### src/rtl/exp8243_pkg.sv
// rtl/exp8243_pkg.sv - shared types and helpers for the 8243 expander responder
`timescale 1ns/1ps
package exp8243_pkg;

   localparam int NPORT = 4;

   typedef enum logic [1:0] {
      OP_READ  = 2'b00,
      OP_WRITE = 2'b01,
      OP_OR    = 2'b10,
      OP_AND   = 2'b11
   } op_e;

   typedef enum logic [2:0] {
      IDLE,
      RD_TURN,
      RD_DRIVE,
      RELEASE,
      WR_WAIT
   } state_e;

   function automatic logic [3:0] apply_op(input op_e op, input logic [3:0] cur,
                                           input logic [3:0] data);
      case (op)
         OP_OR:   return cur | data;
         OP_AND:  return cur & data;
         default: return data;
      endcase
   endfunction

endpackage

### src/rtl/exp8243_sync.sv
// rtl/exp8243_sync.sv - PROG/P2 synchronizers, P2 history and edge pulses
`timescale 1ns/1ps
module exp8243_sync (
   input  logic       clk,
   input  logic       rst_n,
   input  logic       prog_n,
   input  logic [3:0] p2_i,
   output logic       prog_fall,
   output logic       prog_rise,
   output logic [3:0] cmd,
   output logic [3:0] data
);

   logic       prog_s1, prog_s2, prog_d;
   logic [3:0] p2_s1, p2_s2, h1, h2;

   // Synchronizers reset low so a fall is only seen after PROG has first been sampled high.
   always_ff @(posedge clk or negedge rst_n) begin
      if (!rst_n) begin
         prog_s1 <= 1'b0;
         prog_s2 <= 1'b0;
         prog_d  <= 1'b0;
         p2_s1   <= 4'h0;
         p2_s2   <= 4'h0;
         h1      <= 4'h0;
         h2      <= 4'h0;
      end else begin
         prog_s1 <= prog_n;
         prog_s2 <= prog_s1;
         prog_d  <= prog_s2;
         p2_s1   <= p2_i;
         p2_s2   <= p2_s1;
         h1      <= p2_s2;
         h2      <= h1;
      end
   end

   assign prog_fall = prog_d & ~prog_s2;
   assign prog_rise = ~prog_d & prog_s2;
   assign cmd       = h1;
   assign data      = h2;

endmodule

### src/rtl/exp8243_responder.sv
// rtl/exp8243_responder.sv - 8243-style expander bus responder with four 4-bit ports
`timescale 1ns/1ps
module exp8243_responder import exp8243_pkg::*; #(
   parameter int         TURN_CYC     = 4,
   parameter logic [3:0] RST_PORT_VAL = 4'h0
) (
   input  logic        clk,
   input  logic        rst_n,
   input  logic        prog_n,
   input  logic [3:0]  p2_i,
   output logic [3:0]  p2_o,
   output logic        p2_oe,
   output logic        p2_buf_oe,
   output logic        p2_buf_dir,
   input  logic [15:0] port_in,
   output logic [15:0] port_out,
   output logic [3:0]  port_oe,
   output logic [3:0]  wr_stb,
   output logic [3:0]  rd_stb
);

   localparam int CW = (TURN_CYC < 2) ? 1 : $clog2(TURN_CYC);

   logic          prog_fall, prog_rise;
   logic [3:0]    sync_cmd, sync_data;
   state_e        state_q, state_d;
   op_e           op_q;
   logic [1:0]    addr_q;
   logic [CW-1:0] turn_cnt;
   logic          latch_cmd, enter_drive, rd_done, wr_done;

   exp8243_sync u_sync (
      .clk       (clk),
      .rst_n     (rst_n),
      .prog_n    (prog_n),
      .p2_i      (p2_i),
      .prog_fall (prog_fall),
      .prog_rise (prog_rise),
      .cmd       (sync_cmd),
      .data      (sync_data)
   );

   always_ff @(posedge clk or negedge rst_n) begin
      if (!rst_n) state_q <= IDLE;
      else        state_q <= state_d;
   end

   always_comb begin
      state_d     = state_q;
      latch_cmd   = 1'b0;
      enter_drive = 1'b0;
      rd_done     = 1'b0;
      wr_done     = 1'b0;
      p2_oe       = 1'b0;
      p2_buf_oe   = 1'b0;
      p2_buf_dir  = 1'b0;
      p2_o        = 4'h0;
      case (state_q)
         IDLE: begin
            if (prog_fall) begin
               latch_cmd = 1'b1;
               state_d   = (op_e'(sync_cmd[3:2]) == OP_READ) ? RD_TURN : WR_WAIT;
            end
         end
         RD_TURN: begin
            // Translator disabled while the host may still be holding the command.
            p2_buf_oe = 1'b1;
            if (prog_rise) begin
               state_d = RELEASE;
            end else if (turn_cnt == CW'(TURN_CYC - 1)) begin
               enter_drive = 1'b1;
               state_d     = RD_DRIVE;
            end
         end
         RD_DRIVE: begin
            p2_oe      = 1'b1;
            p2_buf_dir = 1'b1;
            p2_o       = port_in[{addr_q, 2'b00} +: 4];
            if (prog_rise) begin
               rd_done = 1'b1;
               state_d = RELEASE;
            end
         end
         RELEASE: begin
            p2_buf_oe = 1'b1;
            state_d   = IDLE;
         end
         WR_WAIT: begin
            if (prog_rise) begin
               wr_done = 1'b1;
               state_d = IDLE;
            end
         end
         default: state_d = IDLE;
      endcase
   end

   always_ff @(posedge clk or negedge rst_n) begin
      if (!rst_n)                turn_cnt <= '0;
      else if (state_q != RD_TURN) turn_cnt <= '0;
      else                       turn_cnt <= turn_cnt + CW'(1);
   end

   always_ff @(posedge clk or negedge rst_n) begin
      if (!rst_n) begin
         op_q     <= OP_READ;
         addr_q   <= 2'd0;
         port_out <= {NPORT{RST_PORT_VAL}};
         port_oe  <= 4'h0;
         wr_stb   <= 4'h0;
         rd_stb   <= 4'h0;
      end else begin
         wr_stb <= 4'h0;
         rd_stb <= 4'h0;
         if (latch_cmd) begin
            op_q   <= op_e'(sync_cmd[3:2]);
            addr_q <= sync_cmd[1:0];
         end
         if (enter_drive) port_oe[addr_q] <= 1'b0;
         if (rd_done)     rd_stb[addr_q]  <= 1'b1;
         if (wr_done) begin
            port_out[{addr_q, 2'b00} +: 4] <=
               apply_op(op_q, port_out[{addr_q, 2'b00} +: 4], sync_data);
            port_oe[addr_q] <= 1'b1;
            wr_stb[addr_q]  <= 1'b1;
         end
      end
   end

endmodule

### config.mk
export PLATFORM = asap7
export DESIGN_NAME = exp8243_responder
export DESIGN_NICKNAME = d
export VERILOG_FILES = /design/src/rtl/exp8243_pkg.sv /design/src/rtl/exp8243_sync.sv /design/src/rtl/exp8243_responder.sv
export SDC_FILE = /design/constraint.sdc
export NUM_CORES = 1
export LEC_CHECK = 0
export BUFFER_PORTS_ARGS = -buffer_cell BUFx2_ASAP7_75t_R
export CORE_MARGIN = 0.5
export CORE_UTILIZATION = 59
export CORNER = WC
export CTS_CLUSTER_DIAMETER = 20
export DETAILED_ROUTE_END_ITERATION = 8
export GPL_TIMING_DRIVEN = 0
export HOLD_SLACK_MARGIN = 15.0
export PLACE_DENSITY = 0.94
export SLEW_MARGIN = 20
export SYNTH_ARGS = -nofsm -noshare
export SYNTH_HDL_FRONTEND = slang
export SYNTH_SLANG_ARGS = --single-unit
### constraint.sdc
# times in ps, capacitances in fF
create_clock -name clk -period 710 [get_ports clk]
set_input_delay 35.5 -clock clk [delete_from_list [all_inputs] [get_ports clk]]
set_output_delay 35.5 -clock clk [all_outputs]
set_load 5 [all_outputs]
==> flow_summary.toml, run 1 <==
[clock_tree]
cts_tree = "built"
numCtsBuffers = 5
cts_resized = 0
ctsHoldBuffers = 24
clock_latency_ps = 86
cts-root-buf = "BUFx2"
clk_pin_slew_ps = 75
clk_path_buf_depth = 2
clock_sinks = 56
cts_setup_buffers = 0
h-tree-depth = 2

[critical_path]
cpMostUsedCell = "BUFx2"
crit_path_start_kind = "flop"
r2r-start = "addr_q[0]"
crit_type = "flop to output pin"
slowest_delay_ps = 110
crit_path_end_kind = "output pin"
worst-path-max-fanout = 10
path_cells = "BUFx6f -> BUFx2 -> BUFx2 -> AND2x2 -> AO21x1 -> OA211x2 -> BUFx2 -> BUFx2"
arrival_ps = 549
crit_start = "addr_q[0]"
slowest_stage = "DFFASRHQNx1"
required_ps = 675

[final_layout]
antennaDiodeCount = 0
nNetsFinal = 476
stdcell_count = 516
finish.utilization = 0.7681
multi_input_area_um2 = 18.21
drive_gt1_frac = 0.3811
fill_cells = 335
design_area_um2 = 54.85
layout.area.seq_um2 = 21.23
syn_to_final_growth_pct = 26.16

[floorplanning]
die_width_um = 9.584
core_um2 = 71.41
rows = 31
start_util = 0.6088
fp.dieArea_um2 = 91.85
dieHeight_um = 9.584
io_pins = 58

[yosys]
yosysTopAreaCellShare = 0.4883
syn-instance-count = 308
yosysSeqAreaShare = 0.4883
synth_area_um2 = 43.48
yosysUniqueCellTypes = 26
synthArstFlopShare = 1.000
synth.avg_cell_area_um2 = 0.1412
ys_warn_count = 1
ys_seq_elements = 56
yosysMostFrequentCell = "INVx1"
yosys-top-cells-count = "58 x INVx1, 56 x DFFASRHQNx1, 30 x NAND2x1, 18 x AO21x1, 16 x BUFx2"
synth_area_leader_cell = "DFFASRHQNx1"
synth_ff_type = "DFFASRHQNx1"
synth_area_leaders = "DFFASRHQNx1 49%, NAND2x1 6.0%, INVx1 5.8%, OA31x2 4.0%, AO21x1 3.6%"

[sta]
finalHoldViolCount = 0
fin_setup_tns_ps = 0
rsz0062_at_grt = "false"
setup_viol = 0
fmax_mhz = 1711
max-slew-margin-rel = 0.5953
fin_ws_ps = 125.6
finalCriticalPeriod_ps = 584.4
worstMarginPinSlew_ps = 129.5
min_period_over_period = 0.8231
whs_ps = 34.23
slew_violations = 0
fin_skew_ps = 9.561

[placement]
place_area_um2 = 52.39
placed_cells_incl_taps = 484
io_buffers = 57
hpwl_um = 690.6
dp_slack_ps = 241.1
gp_congestion = 0.5950

[global_routing]
grt_pass1_vias = 3172
grt_max_degree = 24
grt_pass1_wl_um = 1414
grt-ovfl-total = 0
grt_usage = 0.1227

[drt]
wl_m4_um = 105
drc = 0
wirelength_um = 888
wl_per_cell_um = 1.721
vias = 3410
m2_length_um = 274
dr_wl_m3_um = 474
drt-pass1-iter-count = 4
ant_nets = 0
via_per_inst = 6.609
drtIter0Drc = 54

[flow_run]
cap_violations = 0

[power]
peakVddDrop_mv = 2.089
pwr_density_cell_mw_per_mm2 = 5974
total_power_mw = 0.3277
cellLeakagePower_nw = 507.9

[outcome]
status = "finished, final reports clean"

[worst_hold_path]
min-delay-path-class = "input pin to asynchronous set/reset pin"
[report_power, final]
part / internal [mW] / total, mW / switching, mW
Sequential: 0.0888 / 0.105 / 0.0157
Clock: 0.0120 / 0.0338 / 0.0219
Combinational: 0.0788 / 0.189 / 0.110
[worst paths after layout]
| path | endpoint | slack [ps] | cells past startpoint |
|---|---|---|---|
| max | p2_o[1] | 126 | 8 |
| min | port_out[6] | 34 | 5 |
| max reg2reg | port_out[11] | 252 | 6 |
| min reg2reg | u_sync.p2_s2[0] | 61 | 1 |
| max in group asynchronous | rd_stb[3] | 533 | 7 |
| min in group clk | u_sync.prog_s1 | 39 | 5 |
[state kept, by name, indices dropped and copies added, names as in the netlist, 2 cells and up]
name	cells
addr_q	2
port_oe	4
op_q	2
port_out	16
rd_stb	4
u_sync.p2_s2	4
u_sync.cmd	4
state_q	3
u_sync.p2_s1	4
turn_cnt	2
wr_stb	4
u_sync.data	4
[cell usage in the layout (no fill, tap or decap), types with 3 or more instances in the layout]
cell         synthesis  routed
OA211x2             11      11
TIEHIx1              1      56
NOR2x1               3       3
OR3x1               10      10
AND3x1              10      10
AND2x2              15      15
DFFASRHQNx1         56      56
OA31x2               8       8
OR4x1                7       7
INVx1               58      58
OR5x1               12      12
BUFx2               16     102
AO21x1              18      18
OR2x2               15      15
AND5x1              10      10
OAI21x1              5       5
NAND2x1             30      30
OA21x2              12      12
[worst max-delay path, delay by kind of cell (launching register included)]
kind | cells | cell delay, ps
AOI/OAI and AO/OA | 2 | 80
buffers and inverters | 5 | 225
DFF | 1 | 110
and+or+nand+nor | 1 | 44
[area by class of cell]
cell class / count / share of cell area
timing repair buffer: 83 / 0.1175
tap: 62 / 0.03296
tie: 56 / 0.04466
sequential: 56 / 0.3870
clock buffer: 7 / 0.01170
buffer: 18 / 0.02658
inverter: 58 / 0.04625
clock inverter: 1 / 0.001329
multi-input combinational: 175 / 0.3320
[logic make-up after synthesis]
group | Yosys count | synth area share
and+or+nand+nor | 114 | 0.2471
AOI/OAI and AO/OA | 60 | 0.1680
buffers and inverters | 76 | 0.09188
DFF | 56 | 0.4883
xor gates and xnor gates | 1 | 0.003689
other | 1 | 0.001006
[layer usage]
layer | GRT usage | part of all wire | vias up
M1 | - | - | 1271
M2 | 0.2633 | 0.31 | 1793
M3 | 0.2801 | 0.53 | 292
M4 | 0.02562 | 0.12 | 54
M5 | 0.02568 | 0.038 | 0
M6 | 0 | 0 | 0
M7 | 0 | 0 | -
No activity file was read; power rests on OpenSTA's default activity.
==> inputs of run 2 (changes only) <==
--- a/config.mk
+++ b/config.mk
@@ -7,13 +7,13 @@
 export LEC_CHECK = 0
 export BUFFER_PORTS_ARGS = -buffer_cell BUFx2_ASAP7_75t_R
 export CORE_MARGIN = 0.5
-export CORE_UTILIZATION = 59
+export CORE_UTILIZATION = 51
 export CORNER = WC
 export CTS_CLUSTER_DIAMETER = 20
 export DETAILED_ROUTE_END_ITERATION = 8
 export GPL_TIMING_DRIVEN = 0
 export HOLD_SLACK_MARGIN = 15.0
-export PLACE_DENSITY = 0.94
+export PLACE_DENSITY = 0.88
 export SLEW_MARGIN = 20
 export SYNTH_ARGS = -nofsm -noshare
 export SYNTH_HDL_FRONTEND = slang
==> constraint.sdc (replaced) <==
# times in ps, capacitances in fF
create_clock -name clk -period 487 [get_ports clk]
set_input_delay 24.35 -clock clk [delete_from_list [all_inputs] [get_ports clk]]
set_output_delay 24.35 -clock clk [all_outputs]
set_load 5 [all_outputs]
==> flow_summary.toml, run 2 (synthesized netlist as in run 1, its figures left out) <==
[global_routing]
grt-ovfl-total = 0
m4_usage = 0.02368
use_m3 = 0.2528
m2_usage = 0.2341
grt-busiest-layer = "M3"
grt_pass1_wl_um = 1438
grt_pass1_vias = 3202
grt_usage = 0.1106
grt_max_degree = 27

[sta]
slew_violations = 0
max-slew-margin-rel = 0.5984
rsz0062_at_grt = "true"
worstMarginPinSlew_ps = 128.5
whs_ps = 21.72
fmax_mhz = 2078
finalCriticalPeriod_ps = 481.2
fin_skew_ps = 12.61
fin_setup_tns_ps = 0
min_period_over_period = 0.9881
finalHoldViolCount = 0
setup_viol = 0

[power]
comb_power_share = 0.586
pwr_density_cell_mw_per_mm2 = 8852
internal_power_mw = 0.2746
power_frac_clock = 0.107
seqPwrFrac = 0.307
cellLeakagePower_nw = 540.7
power.share.switching = 0.4465
peakVddDrop_mv = 3.491
p_switching_mw = 0.2219

[floorplanning]
start_util = 0.5159
die_width_um = 10.23
fp.dieArea_um2 = 104.7
dieHeight_um = 10.23
core_um2 = 84.27
rows = 34
io_pins = 58

[clock_tree]
cts-root-buf = "BUFx2"
clk_path_buf_depth = 2
cts_tree = "built"
numCtsBuffers = 5
clk_pin_slew_ps = 84
h-tree-depth = 2
clock_sinks = 56
clock_latency_ps = 92

[final_layout]
syn_to_final_growth_pct = 29.17
regMostFlops = "port_out"
drive_gt1_frac = 0.3886
final_cell_mix = "97 x BUFx2, 57 x INVx1, 56 x DFFASRHQNx1, 56 x TIEHIx1, 30 x NAND2x1"
layout.area.seq_um2 = 21.23
largest_reg_flops = 16
finish.utilization = 0.6664
multi_input_area_um2 = 18.27
fill_cells = 422
nNetsFinal = 480
antennaDiodeCount = 0
final_common_cell = "BUFx2"

[placement]
gp_congestion = 0.5459
io_buffers = 57
hpwl_um = 653.1

[outcome]
status = "finished, final reports clean"

[flow_run]
cap_violations = 0

[drt]
drt-pass1-iter-count = 4
drtIter0Drc = 72
wirelength_um = 912
m2_length_um = 272
wl_m4_um = 114
drc = 0
wl_per_cell_um = 1.734
dr_wl_m3_um = 496
ant_nets = 0
via_per_inst = 6.637
vias = 3491

[critical_path]
arrival_ps = 457
crit_path_end_kind = "output pin"
crit_path_start_kind = "flop"
required_ps = 463
worst-path-max-fanout = 6
crit_type = "flop to output pin"

[worst_hold_path]
min-delay-path-class = "input pin to flop"
-- run 2: stage by stage --
stage | cells | total power, mW | cell area, um^2 | setup slack (ps)
after floorplan | 363 | 0.3675 | 45.88 | 75.17
after global placement | 488 | 0.4187 | 52.02 | 31.77
after detailed placement | 490 | 0.4250 | 52.62 | 29.42
after CTS | 526 | 0.4935 | 56.12 | -16.13
after global routing | 526 | 0.5113 | 56.16 | -7.527
final | 526 | 0.4971 | 56.16 | 5.782
-- run 2: power groups by stage --
stage / clock [mW] / combinational [mW] / sequential, mW
after detailed placement: 0 / 0.270 / 0.155
after global routing: 0.0563 / 0.301 / 0.154
after global placement: 0 / 0.264 / 0.155
final: 0.0531 / 0.292 / 0.152
after CTS: 0.0537 / 0.288 / 0.152
after floorplan: 0 / 0.216 / 0.152
-- run 2: path summary, 6_finish.rpt --
| kind | startpoint | end | slack [ps] | cells after the start |
|---|---|---|---|---|
| max in group asynchronous | rst_n | op_q[1] | 350 | 7 |
| max reg2reg | addr_q[0] | port_out[14] | 7 | 7 |
| min in group asynchronous | rst_n | port_out[5] | 30 | 6 |
| max | addr_q[0] | p2_o[0] | 6 | 7 |
| min reg2reg | u_sync.p2_s1[2] | u_sync.p2_s2[2] | 63 | 1 |
| min | p2_i[3] | u_sync.p2_s1[3] | 22 | 5 |
-- run 2: what timing repair did --
action / in CTS / in global routing
setup buffers: 6 / 1
endpoints found under the hold margin: 61 / 0
hold buffers: 25 / 0
pin swaps: 0 / 3
cloned: 0 / 0
gates resized for setup: 22 / 1
endpoints found under the setup margin: 4 / 5
-- run 2: area by class of cell --
class                      instances  share of cell area
clock inverter                     2            0.003894
inverter                          58             0.04543
clock buffer                       6             0.01012
timing repair buffer              91              0.1327
multi-input combinational        175              0.3253
tap                               68             0.03531
tie                               56             0.04361
buffer                            14             0.02570
sequential                        56              0.3780
-- run 2: worst max-delay path, stage by stage, from the launching register on --
cell	delay (ps)
DFFASRHQNx1	110
BUFx6f	38
BUFx12f	28
AND2x4	27
AO21x1	32
OR2x2	35
OA211x2	58
BUFx6f	33
-- run 2: metal layers --
layer  vias to the layer above  share of wire
M6                           0              0
M4                          51           0.13
M1                        1279              -
M3                         297           0.54
M5                           0          0.032
M7                           -              0
M2                        1864           0.30
==> inputs of run 3 (changes only) <==
--- a/config.mk
+++ b/config.mk
@@ -9,6 +9,7 @@
 export CORE_MARGIN = 0.5
 export CORE_UTILIZATION = 51
 export CORNER = WC
+export CTS_BUF_LIST = BUFx16f_ASAP7_75t_R
 export CTS_CLUSTER_DIAMETER = 20
 export DETAILED_ROUTE_END_ITERATION = 8
 export GPL_TIMING_DRIVEN = 0
==> flow_summary.toml, run 3 (synthesized netlist as in run 1, its figures left out) <==
[outcome]
status = "finished, final reports clean"

[critical_path]
r2r-start = "addr_q[0]"
crit_path_start_kind = "flop"
crit_path_end_kind = "output pin"
arrival_ps = 454
crit_start = "addr_q[1]"
worst-path-max-fanout = 10
timing.critical_path.buf_inv = 4
required_ps = 463
cpMostUsedCell = "BUFx2"
path_delay_family = "buffers and inverters"
slowest_delay_ps = 107
path_cells = "BUFx2 -> BUFx2 -> OR2x2 -> OA211x2 -> BUFx2 -> BUFx2"
crit_type = "flop to output pin"
slowest_stage = "DFFASRHQNx1"

[global_routing]
grt_max_degree = 27
grt_pass1_wl_um = 1409
grt_pass1_vias = 3096
m4_usage = 0.02327
grt_usage = 0.1095
grt-busiest-layer = "M3"
m2_usage = 0.2304
use_m3 = 0.2519
grt-ovfl-total = 0

[sta]
fin_ws_ps = 8.212
setup_viol = 0
finalCriticalPeriod_ps = 478.8
finalHoldViolCount = 0
max-slew-margin-rel = 0.5822
fin_skew_ps = 3.723
worstMarginPinSlew_ps = 133.7
fmax_mhz = 2089
min_period_over_period = 0.9831
slew_violations = 0

[placement]
place_area_um2 = 52.62
gp_congestion = 0.5459
dp_slack_ps = 29.42
hpwl_um = 653.1
io_buffers = 57

[floorplanning]
die_width_um = 10.23
start_util = 0.5159
core_um2 = 84.27
io_pins = 58
dieHeight_um = 10.23
fp.dieArea_um2 = 104.7
rows = 34

[drt]
via_per_inst = 6.696
wirelength_um = 902
drtIter0Drc = 45
vias = 3442
drt-pass1-iter-count = 4
ant_nets = 0
drc = 0
wl_per_cell_um = 1.755

[final_layout]
drive_gt1_frac = 0.3700
antennaDiodeCount = 0
design_area_um2 = 55.80
final_cell_mix = "85 x BUFx2, 58 x INVx1, 56 x DFFASRHQNx1, 56 x TIEHIx1, 30 x NAND2x1"
syn_to_final_growth_pct = 28.34
regMostFlops = "port_out"
largest_reg_flops = 16
final_common_cell = "BUFx2"
nNetsFinal = 468
fill_cells = 427

[worst_hold_path]
min-delay-path-class = "input pin to flop"
min_from = "p2_i[3]"

[clock_tree]
numCtsBuffers = 5
cts-root-buf = "BUFx16f"
clock_latency_ps = 57
cts_tree = "built"
clock_sinks = 56
clk_pin_slew_ps = 18
clk_path_buf_depth = 2
h-tree-depth = 2

[power]
seqPwrFrac = 0.289
cellLeakagePower_nw = 535.6
peakVddDrop_mv = 3.726
power.share.switching = 0.4230
pwr_density_cell_mw_per_mm2 = 9567
comb_power_share = 0.525
power_frac_clock = 0.186
p_switching_mw = 0.2258
internal_power_mw = 0.3075

[flow_run]
cap_violations = 0
run 3: tightest hold or removal path, stage by stage:
cell   delay [ps]
BUFx2          23
BUFx2          26
BUFx2          26
run 3: worst paths after layout:
kind / end / slack [ps] / cells after the start
worst max-delay path: p2_o[1] / 8 / 6
worst min-delay path: u_sync.p2_s1[3] / 20 / 3
worst max register to register: port_out[14] / 11 / 7
worst min register to register: u_sync.p2_s2[0] / 67 / 1
max in group asynchronous: state_q[2] / 415 / 4
min in group asynchronous: port_out[13] / 37 / 4
run 3: repair_timing:
action	in CTS	in global routing
endpoints found under the setup margin	4	4
resized for setup	4	2
gates cloned	0	0
hold endpoints to repair	37	1
hold buffers	12	1
setup buffers	3	0
run 3: per-stage QoR:
| step | cells | total power [mW] | setup TNS, ps | hold WS, ps | util |
|---|---|---|---|---|---|
| final | 514 | 0.5338 | 0 | 20.33 | 0.6621 |
| after global routing | 514 | 0.5473 | -0.8622 | 18.90 | 0.6621 |
| after CTS | 513 | 0.5305 | 0 | 15.55 | 0.6607 |
| after detailed placement | 490 | 0.4250 | 0 | 27.26 | 0.6244 |
| after global placement | 488 | 0.4187 | 0 | 31.04 | 0.6173 |
| after floorplan | 363 | 0.3675 | 0 | -3.898 | - |
run 3: routing by layer:
| layer | wire length (um) | up-vias | part of all wire |
|---|---|---|---|
| M7 | 0 | - | 0 |
| M6 | 0 | 0 | 0 |
| M5 | 23 | 0 | 0.025 |
| M4 | 111 | 45 | 0.12 |
| M3 | 498 | 305 | 0.55 |
| M2 | 268 | 1837 | 0.30 |
| M1 | - | 1255 | - |
run 3: power by group through the flow:
stage	Combinational [mW]	Sequential (mW)	Clock [mW]
2_1_floorplan	0.216	0.152	0
3_3_place_gp	0.264	0.155	0
3_5_place_dp	0.270	0.155	0
4_1_cts	0.277	0.154	0.0997
5_1_grt	0.289	0.156	0.103
6_report	0.280	0.154	0.0994
run 3: cell type report:
class | count | area (um^2) | area share
clock buffers | 5 | 1.604 | 0.02874
inverters | 58 | 2.537 | 0.04547
well taps | 68 | 1.983 | 0.03554
clock inverters | 3 | 0.2770 | 0.004965
plain buffers | 18 | 1.575 | 0.02822
multi-input cells | 175 | 18.21 | 0.3264
flip-flops and latches | 56 | 21.23 | 0.3805
repair buffers | 75 | 5.934 | 0.1063
tie cells | 56 | 2.449 | 0.04390
